--- config.mk ---
export PLATFORM = asap7
export DESIGN_NAME = predict_fix
export DESIGN_NICKNAME = d
export VERILOG_FILES = /design/src/rtl/predict_fix.sv
export SDC_FILE = /design/constraint.sdc
export NUM_CORES = 1
export LEC_CHECK = 0
export BUFFER_PORTS_ARGS = -buffer_cell BUFx4_ASAP7_75t_R
export CAP_MARGIN = 20
export CORE_ASPECT_RATIO = 0.9
export CORE_UTILIZATION = 56
export CORNER = TC
export DETAILED_ROUTE_END_ITERATION = 6
export GPL_ROUTABILITY_DRIVEN = 0
export PLACE_DENSITY = 0.85
export SLEW_MARGIN = 20
export SYNTH_ARGS = -nofsm -noshare
export SYNTH_HDL_FRONTEND = slang
export SYNTH_SLANG_ARGS = --single-unit
--- constraint.sdc ---
# times in ps, capacitances in fF
create_clock -name clk -period 1005 [get_ports clk]
set_input_delay 251.25 -clock clk [delete_from_list [all_inputs] [get_ports clk]]
set_output_delay 251.25 -clock clk [all_outputs]
set_load 5 [all_outputs]
--- src/rtl/predict_fix.sv ---
// predict_fix: EX-stage branch resolution and writeback register.
// Compares the resolved control-flow outcome with the fetch-stage
// prediction, issues a one-cycle redirect on a mispredict, and then holds
// flush for FLUSH_CYCLES cycles. Results go to writeback through a
// registered valid/ready slot. Misaligned targets are flagged, not redirected.
module predict_fix #(
   parameter int XLEN         = 32,
   parameter int ADDR_SIZE    = 32,
   parameter int FLUSH_CYCLES = 2
) (
   input  logic                 clk,
   input  logic                 rst,
   input  logic                 ex_valid,
   output logic                 ex_ready,
   input  logic [ADDR_SIZE-1:0] ex_pc,
   input  logic [4:0]           ex_rd,
   input  logic                 ex_rd_en,
   input  logic [XLEN-1:0]      write_back_rd,
   input  logic                 op_jump,
   input  logic                 op_bxx,
   input  logic [ADDR_SIZE-1:0] jump_dest,
   input  logic                 jump_whether_or_not,
   input  logic                 pred_taken,
   input  logic [ADDR_SIZE-1:0] pred_dest,
   output logic                 wb_valid,
   input  logic                 wb_ready,
   output logic [4:0]           wb_rd,
   output logic [XLEN-1:0]      wb_data,
   output logic                 wb_rd_en,
   output logic                 wb_misalign,
   output logic                 redirect_valid,
   output logic [ADDR_SIZE-1:0] redirect_pc,
   output logic                 flush,
   output logic [15:0]          branch_cnt,
   output logic [15:0]          mispred_cnt
);

   typedef enum logic {
      ST_RUN   = 1'b0,
      ST_FLUSH = 1'b1
   } state_t;

   localparam logic [2:0] FLUSH_LOAD = 3'(FLUSH_CYCLES);

   state_t               state_r;
   state_t               state_next_s;
   logic [2:0]           flush_cnt_r;
   logic [2:0]           flush_cnt_next_s;
   logic                 accept_s;
   logic                 ctrl_op_s;
   logic                 mispred_s;
   logic                 misalign_s;
   logic                 redirect_s;
   logic                 wb_valid_next_s;
   logic [ADDR_SIZE-1:0] actual_target_s;

   // In FLUSH everything is swallowed; otherwise accept whenever the slot frees up.
   assign ex_ready = (state_r == ST_FLUSH) | ~wb_valid | wb_ready;

   // Resolve the control op and decide accept / mispredict / redirect.
   always_comb begin
      accept_s        = 1'b0;
      ctrl_op_s       = 1'b0;
      mispred_s       = 1'b0;
      misalign_s      = 1'b0;
      redirect_s      = 1'b0;
      actual_target_s = ex_pc + ADDR_SIZE'(4);
      if (jump_whether_or_not) begin
         actual_target_s = jump_dest;
      end else begin
         actual_target_s = ex_pc + ADDR_SIZE'(4);
      end
      accept_s   = ex_valid & ex_ready & (state_r == ST_RUN);
      ctrl_op_s  = op_jump | op_bxx;
      mispred_s  = ctrl_op_s & ((jump_whether_or_not != pred_taken) |
                                (jump_whether_or_not & (jump_dest != pred_dest)));
      misalign_s = ctrl_op_s & jump_whether_or_not & (jump_dest[1:0] != 2'b00);
      redirect_s = accept_s & mispred_s & ~misalign_s;
   end

   // Writeback slot occupancy: load on accept, drain on handshake, replace without a bubble.
   always_comb begin
      wb_valid_next_s = wb_valid;
      if (accept_s) begin
         wb_valid_next_s = 1'b1;
      end else if (wb_valid & wb_ready) begin
         wb_valid_next_s = 1'b0;
      end else begin
         wb_valid_next_s = wb_valid;
      end
   end

   // RUN/FLUSH next state and flush down-counter.
   always_comb begin
      state_next_s     = state_r;
      flush_cnt_next_s = flush_cnt_r;
      case (state_r)
         ST_RUN: begin
            if (redirect_s) begin
               state_next_s     = ST_FLUSH;
               flush_cnt_next_s = FLUSH_LOAD;
            end else begin
               state_next_s     = ST_RUN;
               flush_cnt_next_s = flush_cnt_r;
            end
         end
         ST_FLUSH: begin
            if (flush_cnt_r == 3'd1) begin
               state_next_s     = ST_RUN;
               flush_cnt_next_s = 3'd0;
            end else begin
               state_next_s     = ST_FLUSH;
               flush_cnt_next_s = flush_cnt_r - 3'd1;
            end
         end
         default: begin
            state_next_s     = ST_RUN;
            flush_cnt_next_s = 3'd0;
         end
      endcase
   end

   // State register, counter and registered flush/redirect outputs.
   always_ff @(posedge clk or posedge rst) begin
      if (rst) begin
         state_r        <= ST_RUN;
         flush_cnt_r    <= 3'd0;
         flush          <= 1'b0;
         redirect_valid <= 1'b0;
         redirect_pc    <= '0;
      end else begin
         state_r        <= state_next_s;
         flush_cnt_r    <= flush_cnt_next_s;
         flush          <= (state_next_s == ST_FLUSH);
         redirect_valid <= redirect_s;
         if (redirect_s) begin
            redirect_pc <= actual_target_s;
         end
      end
   end

   // Writeback payload: only an accepted result may change it.
   always_ff @(posedge clk or posedge rst) begin
      if (rst) begin
         wb_valid    <= 1'b0;
         wb_rd       <= 5'd0;
         wb_data     <= '0;
         wb_rd_en    <= 1'b0;
         wb_misalign <= 1'b0;
      end else begin
         wb_valid <= wb_valid_next_s;
         if (accept_s) begin
            wb_rd       <= ex_rd;
            wb_data     <= write_back_rd;
            wb_rd_en    <= ex_rd_en & (ex_rd != 5'd0);
            wb_misalign <= misalign_s;
         end
      end
   end

   // Saturating branch and mispredict statistics.
   always_ff @(posedge clk or posedge rst) begin
      if (rst) begin
         branch_cnt  <= 16'd0;
         mispred_cnt <= 16'd0;
      end else begin
         if (accept_s & ctrl_op_s & (branch_cnt != 16'hFFFF)) begin
            branch_cnt <= branch_cnt + 16'd1;
         end
         if (accept_s & mispred_s & (mispred_cnt != 16'hFFFF)) begin
            mispred_cnt <= mispred_cnt + 16'd1;
         end
      end
   end

endmodule

==> results of run 1 <==
[power groups by stage]
stage               Combinational [mW]  Clock, mW  Sequential, mW
floorplan                        0.263          0           0.228
global placement                 0.384          0           0.229
detailed placement               0.388          0           0.231
CTS                              0.389     0.0677           0.226
global route                     0.402     0.0713           0.229
finish                           0.388     0.0672           0.226
[worst paths after layout]
kind / end / slack [ps]
worst min register to register: redirect_pc[2] / 56
max in group asynchronous: redirect_pc[26] / 644
worst min-delay path: redirect_pc[2] / 56
min in group asynchronous: wb_data[25] / 210
worst max-delay path: redirect_pc[25] / 373
worst max register to register: redirect_pc[25] / 536
[layout make-up]
type	instances	area, sq um	share of cell area
Clock buffer	10	0.991	0.00779
Clock inverter	6	0.671	0.00527
Inverter	129	5.69	0.0447
Multi-Input combinational cell	401	45.4	0.357
Sequential cell	109	41.3	0.325
Tap cell	90	2.62	0.0206
Tie cell	109	4.77	0.0375
Timing Repair Buffer	252	25.8	0.203
[flip-flops by register name, indices dropped and copies added (netlist names), 3 cells and up]
signal and count:
redirect_pc 32, flush_cnt_r 3, wb_rd 5, branch_cnt 16, wb_data 32, mispred_cnt 16
[layer usage]
layer  vias up  GRT usage  routed length (um)
M1        2778          -                   -
M4         133     0.0661                 408
M7           -          0                   0
M3         636      0.222                1000
M6           0          0                   0
M2        3940      0.279                 760
M5           0     0.0462                 122
[Yosys cell counts]
cell type,n,area [sq um]
AO221x1,3,0.437
XOR2x2,39,6.25
TIEHIx1,1,0.0437
NAND2x2,1,0.146
AND4x1,15,1.53
OR5x1,11,1.28
AO22x1,4,0.525
AND3x1,26,2.27
BUFx2,19,1.39
AO21x1,19,1.66
XNOR2x1,9,1.57
XNOR2x2,20,3.21
BUFx6f,1,0.146
AO22x2,21,3.06
NAND2x1,14,1.22
AND2x2,18,1.57
AOI22x1,5,0.729
BUFx3,3,0.262
OA22x2,2,0.292
DFFASRHQNx1,109,41.3
OA21x2,72,7.35
INVx2,1,0.0583
OAI21x1,7,0.816
AO32x1,2,0.233
OAI22x1,4,0.583
AOI21x1,7,0.816
OA211x2,15,1.75
BUFx4f,3,0.350
INVx1,128,5.60
NOR2x1,10,0.875
AND2x4,1,0.146
OR4x1,13,1.33
OR2x2,48,4.20
AND5x1,7,0.816
OR3x1,8,0.700
[kinds of logic after synthesis]
group,share of synthesized area
AND/OR/NAND/NOR,0.170
AO/OA/AOI/OAI,0.193
buffers and inverters,0.0825
flip-flops,0.437
XOR/XNOR,0.117
other,0.000463
[through the flow]
stage	setup WS, ps	hold WS, ps	power (mW)	area, sq um
final	373	56.1	0.681	127
after global routing	370	57.4	0.702	127
after CTS	384	55.9	0.683	127
after detailed placement	308	57.4	0.619	126
after global placement	311	57.1	0.614	125
after floorplan	462	55.1	0.490	99.3
==> impl_metrics.ini, run 1 <==
[outcome]
status = finished, final reports clean

[grt]
grt_overflow = 0
grt_use_total = 0.123
grt_start_max_net_pins = 66
grt_pass1_vias = 6836
grt_pass1_wl_mm = 3.54

[critical_path]
path_delay_family = simple AND/OR/NAND/NOR gates
cp-end-kind = register
cp_slowest_stage_delay_ps = 116
path_cells = BUFx4, XOR2x2, OR4x1, OR5x1, OR5x1, NAND2x2, AO22x2
cp_data_required_time_ps = 1054
slowest_stage = NAND2x2
path_common_cell = OR5x1
path_buf_inv = 1
r2r-start = state_r
worst_setup_path_startpoint = jump_dest[3]
start_kind = input pin
cp_num_cells = 7
arrival_ps = 681
worstSetupPathType = in2reg
critPathMaxFanout = 35
reg2regPathDepth = 5

[placed_design]
post-dp-hpwl_mm = 1.88
dp_cells = 1090
io_buffers = 248

[route]
wl_per_cell_um = 2.08
ant_nets = 0
routed_wl_mm = 2.30
drc_errors = 0
post_drt_via_cell_ratio = 6.77
drt_first_pass_iters = 4
vias = 7487
drt_iter0_markers = 137

[cells_and_area]
layout_commonest_cell = BUFx4
fin_nets = 1153
final_core_util = 0.766
n_fill_cell = 833
drive_gt1_frac = 0.499
insertedDiodeCount = 0
stdcell_count = 1106
layout_common_cells = BUFx4 (257), INVx1 (127), DFFASRHQNx1 (109), TIEHIx1 (109), OA21x2 (72)
syn_to_final_growth_pct = 34.6

[logic_synthesis]
synth-seq-area-share = 0.437
syn_area_per_cell_sq_um = 0.142
synth_area_sq_um = 94.6
synthCells = 666
ys_seq_elements = 109
yosys_warnings = 1
synth_cell_type_count = 35

[floorplanning]
die_w_um = 15.7
die-area_sq_um = 225
rows = 45
ios = 249
die_y_um = 14.3
start_util = 0.570
core_area_sq_um = 166

[pwr]
switching_share = 0.397
p_leak_nw = 98.1
clkPwrFrac = 0.099
power_frac_seq = 0.332
p_switching_mw = 0.271
irDropWorstVdd_uv = 1630
power_density_nw_per_um2 = 5350
pwr-share-comb = 0.569
intPower_mw = 0.410

[cts]
cts.sinks = 109
clock-root-buffer = BUFx4
htreeDepth = 3
insertion_delay_ps = 70
cts_buffers = 9
cts_tree = done
clk_pin_slew_ps = 32
cts_hold_buf = 0
cts-resized-gates = 0
cts_setup_buffers = 0
clockBufferDepth = 2

[timing]
drv_slew = 0
slew_headroom = 0.310
min_period_ps = 632
setup_tns_ps = 0
worst-slew-pin-transition_ps = 221
max_freq_mhz = 1580
hold_viol = 0
finalClockSkew_ps = 7.20
setup_viol = 0
finalCritPeriodShare = 0.629
rsz0062_at_grt = false

[min_path]
min_path_type = reg2reg
whs_path_depth = 1
hold_start = redirect_pc[2]

[flow_run]
maxCapViolCount = 0
Note: power is estimated with default switching activity, not from simulation.
==> run 2: changes to the inputs <==
--- a/config.mk
+++ b/config.mk
@@ -8,11 +8,11 @@
 export BUFFER_PORTS_ARGS = -buffer_cell BUFx4_ASAP7_75t_R
 export CAP_MARGIN = 20
 export CORE_ASPECT_RATIO = 0.9
-export CORE_UTILIZATION = 56
+export CORE_UTILIZATION = 47
 export CORNER = TC
 export DETAILED_ROUTE_END_ITERATION = 6
 export GPL_ROUTABILITY_DRIVEN = 0
-export PLACE_DENSITY = 0.85
+export PLACE_DENSITY = 0.76
 export SLEW_MARGIN = 20
 export SYNTH_ARGS = -nofsm -noshare
 export SYNTH_HDL_FRONTEND = slang
==> constraint.sdc (replaced) <==
# times in ps, capacitances in fF
create_clock -name clk -period 550 [get_ports clk]
set_input_delay 137.5 -clock clk [delete_from_list [all_inputs] [get_ports clk]]
set_output_delay 137.5 -clock clk [all_outputs]
set_load 5 [all_outputs]
==> run 2 against run 1 <==
  * Via count is 0.64% higher
  * Clock skew is 1.1 ps lower
  * Worst hold slack about the same
==> impl_metrics.ini, run 2 (same netlist as run 1, synthesis figures left out) <==
[cts]
cts.sinks = 109
cts_hold_buf = 0
clock-root-buffer = BUFx4
clockBufferDepth = 2
clk_pin_slew_ps = 34
htreeDepth = 3
cts_setup_buffers = 0
cts-resized-gates = 0
cts_tree = done
cts_buffers = 9
insertion_delay_ps = 70

[route]
vias = 7535
drt_iter0_markers = 171
wl_per_cell_um = 2.14
post_drt_via_cell_ratio = 6.75
ant_nets = 0
drc_errors = 0
drt_first_pass_iters = 6
routed_wl_mm = 2.39

[timing]
setup_tns_ps = 0
finalClockSkew_ps = 6.06
slew_headroom = 0.232
worst-slew-pin-transition_ps = 246
max_freq_mhz = 2340
finalCritPeriodShare = 0.778
drv_slew = 0
hold_viol = 0
min_period_ps = 428
setup_viol = 0
rsz0062_at_grt = false

[cells_and_area]
n_fill_cell = 1085
insertedDiodeCount = 0
layout_common_cells = BUFx4 (257), INVx1 (127), DFFASRHQNx1 (109), TIEHIx1 (109), OA21x2 (72)
final_core_util = 0.650
regArea_sq_um = 41.3
top_regs = redirect_pc (32), wb_data (32)
multi_input_area_sq_um = 45.4
drive_gt1_frac = 0.500
syn_to_final_growth_pct = 35.5
fin_nets = 1155
layout_commonest_cell = BUFx4

[grt]
grt_start_max_net_pins = 67
grt_overflow = 0
grt_use_total = 0.111
grt_pass1_wl_mm = 3.70
grt_pass1_vias = 6862

[floorplanning]
die_y_um = 15.5
core_area_sq_um = 197
die-area_sq_um = 262
ios = 249
die_w_um = 17.0
start_util = 0.480
rows = 49

[critical_path]
path_common_cell = OA211x2
start_kind = register
path_buf_inv = 0
critPathMaxFanout = 35
cp_slowest_stage_delay_ps = 88
slowest_stage = DFFASRHQNx1
worstSetupPathType = reg2reg
arrival_ps = 480
path_cells = OA211x2, OA211x2, AND2x2, NAND2x2, AO22x2
r2r_slack_ps = 122
path_delay_family = compound AO/OA/AOI/OAI gates
cp-end-kind = register
cp_data_required_time_ps = 602

[outcome]
status = finished, final reports clean

[placed_design]
post-dp-hpwl_mm = 1.91
io_buffers = 248

[flow_run]
maxCapViolCount = 0

[pwr]
power_density_nw_per_um2 = 9780
irDropWorstVdd_uv = 4830
p_leak_nw = 98.5

[min_path]
min_path_type = reg2reg
run 2: changes by cell type in the layout (fill, tap and decap cells not counted):
cell,change
BUFx10,+1
BUFx6f,-1
CKINVDCx10,+1
INVx6,+1
INVx8,-2
CKINVDCx6p67,+1
BUFx3,+3
INVx3,+3
INVx4,-2
INVx5,-2
BUFx2,-1
run 2: cell type report:
cell class | count | share of cell area
Tap cell | 98 | 0.0223
Tie cell | 109 | 0.0372
Multi-Input combinational cell | 401 | 0.354
Timing Repair Buffer | 254 | 0.202
Clock buffer | 10 | 0.00877
Inverter | 129 | 0.0444
Clock inverter | 6 | 0.00808
Sequential cell | 109 | 0.323
run 2: stage by stage:
step	instances	worst slack [ps]	hold slack, ps	power [mW]	cell area [sq um]
6_report	1116	122	56.0	1.25	128
3_3_place_gp	1100	68.3	56.9	1.13	126
2_1_floorplan	774	122	55.1	0.896	99.3
3_5_place_dp	1100	66.1	57.6	1.13	126
4_1_cts	1116	127	56.2	1.26	128
5_1_grt	1116	107	57.7	1.29	128
run 2: worst paths after layout:
path / to / depth (start not counted) / from
max in group asynchronous: wb_data[17] / 3 / rst
min in group asynchronous: branch_cnt[6] / 2 / rst
setup reg to reg: redirect_pc[11] / 5 / state_r
hold / removal: redirect_pc[2] / 1 / redirect_pc[2]
setup / recovery: redirect_pc[11] / 5 / state_r
hold reg to reg: redirect_pc[2] / 1 / redirect_pc[2]
run 2: report_power, final:
group | switching, mW | total [mW] | internal [mW] | leakage [nW]
clock | 0.0857 | 0.131 | 0.0450 | 2.20
combinational | 0.362 | 0.709 | 0.346 | 76.8
sequential | 0.0496 | 0.413 | 0.363 | 19.5
total | 0.498 | 1.25 | 0.754 | 98.5
run 2: per-layer routing:
| layer | share of wire | wire (um) | global-route usage |
|---|---|---|---|
| M7 | 0 | 0 | 0 |
| M6 | 0 | 0 | 0 |
| M5 | 0.040 | 96 | 0.0305 |
| M4 | 0.17 | 417 | 0.0720 |
| M3 | 0.42 | 994 | 0.191 |
| M2 | 0.37 | 881 | 0.260 |
==> run 3: changes to the inputs <==
--- a/config.mk
+++ b/config.mk
@@ -8,11 +8,11 @@
 export BUFFER_PORTS_ARGS = -buffer_cell BUFx4_ASAP7_75t_R
 export CAP_MARGIN = 20
 export CORE_ASPECT_RATIO = 0.9
-export CORE_UTILIZATION = 47
+export CORE_UTILIZATION = 52
 export CORNER = TC
 export DETAILED_ROUTE_END_ITERATION = 6
 export GPL_ROUTABILITY_DRIVEN = 0
-export PLACE_DENSITY = 0.76
+export PLACE_DENSITY = 0.8
 export SLEW_MARGIN = 20
 export SYNTH_ARGS = -nofsm -noshare
 export SYNTH_HDL_FRONTEND = slang
==> constraint.sdc (replaced) <==
# times in ps, capacitances in fF
create_clock -name clk -period 405 [get_ports clk]
set_input_delay 101.25 -clock clk [delete_from_list [all_inputs] [get_ports clk]]
set_output_delay 101.25 -clock clk [all_outputs]
set_load 5 [all_outputs]
==> run 3 against run 2 <==
  * Combinational power rose by 36%
  * Worst setup slack lost 63 ps
  * Clock-buffer cell count unchanged
  * Clock skew is 0.38 ps lower
  * Cell count rose by 0.90%
  * Worst hold slack better by 0.32 ps
  * Core utilization increased by 7.0 points
  * Total power grew 36%
  * Flip-flop and latch count did not move
  * Global-route usage up 1.1 points
==> impl_metrics.ini, run 3 (same netlist as run 1, synthesis figures left out) <==
[timing]
drv_slew = 0
finalCritPeriodShare = 0.855
min_period_ps = 346
slew_headroom = 0.479
worst-slew-pin-transition_ps = 167
rsz0062_at_grt = false
hold_ws_ps = 56.4
max_freq_mhz = 2890
finalClockSkew_ps = 5.68
setup_viol = 0
hold_viol = 0

[critical_path]
arrival_ps = 398
r2r_slack_ps = 61
cp_data_required_time_ps = 457
r2r_end = branch_cnt[14]
cp-end-kind = register
start_kind = input pin
reg2regPathDepth = 6
r2r-start = branch_cnt[1]
worstSetupPathType = in2reg
critPathMaxFanout = 20

[cells_and_area]
layout_common_cells = BUFx4 (257), INVx1 (127), DFFASRHQNx1 (109), TIEHIx1 (109), OA21x2 (72)
syn_to_final_growth_pct = 36.6
insertedDiodeCount = 0
final_core_util = 0.719
top_regs = redirect_pc (32), wb_data (32)
fin_nets = 1169
finish.instance_area_sq_um = 129
drive_gt1_frac = 0.507
layout_commonest_cell = BUFx4

[pwr]
irDropWorstVdd_uv = 4390
power_density_nw_per_um2 = 13200
p_leak_nw = 101

[cts]
cts.sinks = 109
htreeDepth = 3
cts-resized-gates = 0
cts_buffers = 9
cts_hold_buf = 0
clock-root-buffer = BUFx4
clk_pin_slew_ps = 34
clockBufferDepth = 2
cts_setup_buffers = 0
insertion_delay_ps = 69
cts_tree = done

[floorplanning]
die_y_um = 14.8
ios = 249
start_util = 0.527
rows = 47
core_area_sq_um = 180
die_w_um = 16.2
die-area_sq_um = 240

[route]
dr_wl_m3_um = 989
drc_errors = 0
top_layer_used = M6
ant_nets = 0
wl_per_cell_um = 2.11
drt_iter0_markers = 133
vias = 7455
drt_first_pass_iters = 4
post_drt_via_cell_ratio = 6.62
m2_length_um = 818
routed_wl_mm = 2.38
m4_length_um = 441

[placed_design]
post_dp_cell_area_sq_um = 127
post-dp-hpwl_mm = 1.95
io_buffers = 248

[min_path]
hold_end = wb_data[26]
whs_path_depth = 2
min_path_type = in2reg
hold_start = write_back_rd[26]

[grt]
grt_use_total = 0.122
grt_overflow = 0
grt_pass1_vias = 6999
grt_pass1_wl_mm = 3.67
grt_start_max_net_pins = 51

[outcome]
status = finished, final reports clean

[flow_run]
maxCapViolCount = 0
-- run 3: changes by cell type in the layout (fill, tap and decap cells not counted) --
cell	delta
BUFx3	+11
BUFx6f	+3
CKINVDCx10	-1
CKINVDCx5p33	+1
CKINVDCx6p67	-1
INVx3	-1
INVx6	+1
INVx8	+1
-- run 3: worst max-delay path, cell delays in order --
cell,delay (ps)
BUFx4,24
XOR2x2,26
OR4x1,37
OR5x1,47
OR5x1,58
BUFx3,45
AND3x1,27
XNOR2x2,29
-- run 3: metal layers --
metal,track usage,up-vias
M1,-,2812
M2,0.278,3903
M3,0.215,613
M4,0.0697,125
M5,0.0429,2
M6,0,0
M7,0,-
-- run 3: stage by stage --
step / std cells / power (mW) / setup slack (ps) / TNS, ps
floorplan: 774 / 1.22 / 13.0 / 0
global placement: 1110 / 1.53 / -7.07 / -43.3
detailed placement: 1110 / 1.54 / -9.54 / -84.5
CTS: 1126 / 1.71 / 61.8 / 0
global route: 1126 / 1.76 / 53.3 / 0
finish: 1126 / 1.70 / 58.8 / 0
-- run 3: cell type report --
class,instances,area (sq um)
tap,94,2.74
inverter,129,5.69
fill,980,50.4
multi-input combinational,401,45.4
sequential,109,41.3
timing repair buffer,268,27.3
clock buffer,10,1.12
tie,109,4.77
clock inverter,6,0.846
-- run 3: worst max path at each step --
stage | startpoint | to | slack (ps) | cells after the start
floorplan | rst | branch_cnt[0] | 13 | 1
global placement | jump_dest[14] | mispred_cnt[13] | -7 | 8
detailed placement | jump_dest[14] | mispred_cnt[4] | -10 | 8
CTS | branch_cnt[1] | branch_cnt[14] | 62 | 6
global route | branch_cnt[1] | branch_cnt[14] | 53 | 6
finish | jump_dest[14] | mispred_cnt[4] | 59 | 8
-- run 3: where the power goes --
| group | internal (mW) | switching, mW |
|---|---|---|
| clock network | 0.0607 | 0.117 |
| logic | 0.475 | 0.491 |
| registers | 0.493 | 0.0684 |
| total | 1.03 | 0.676 |
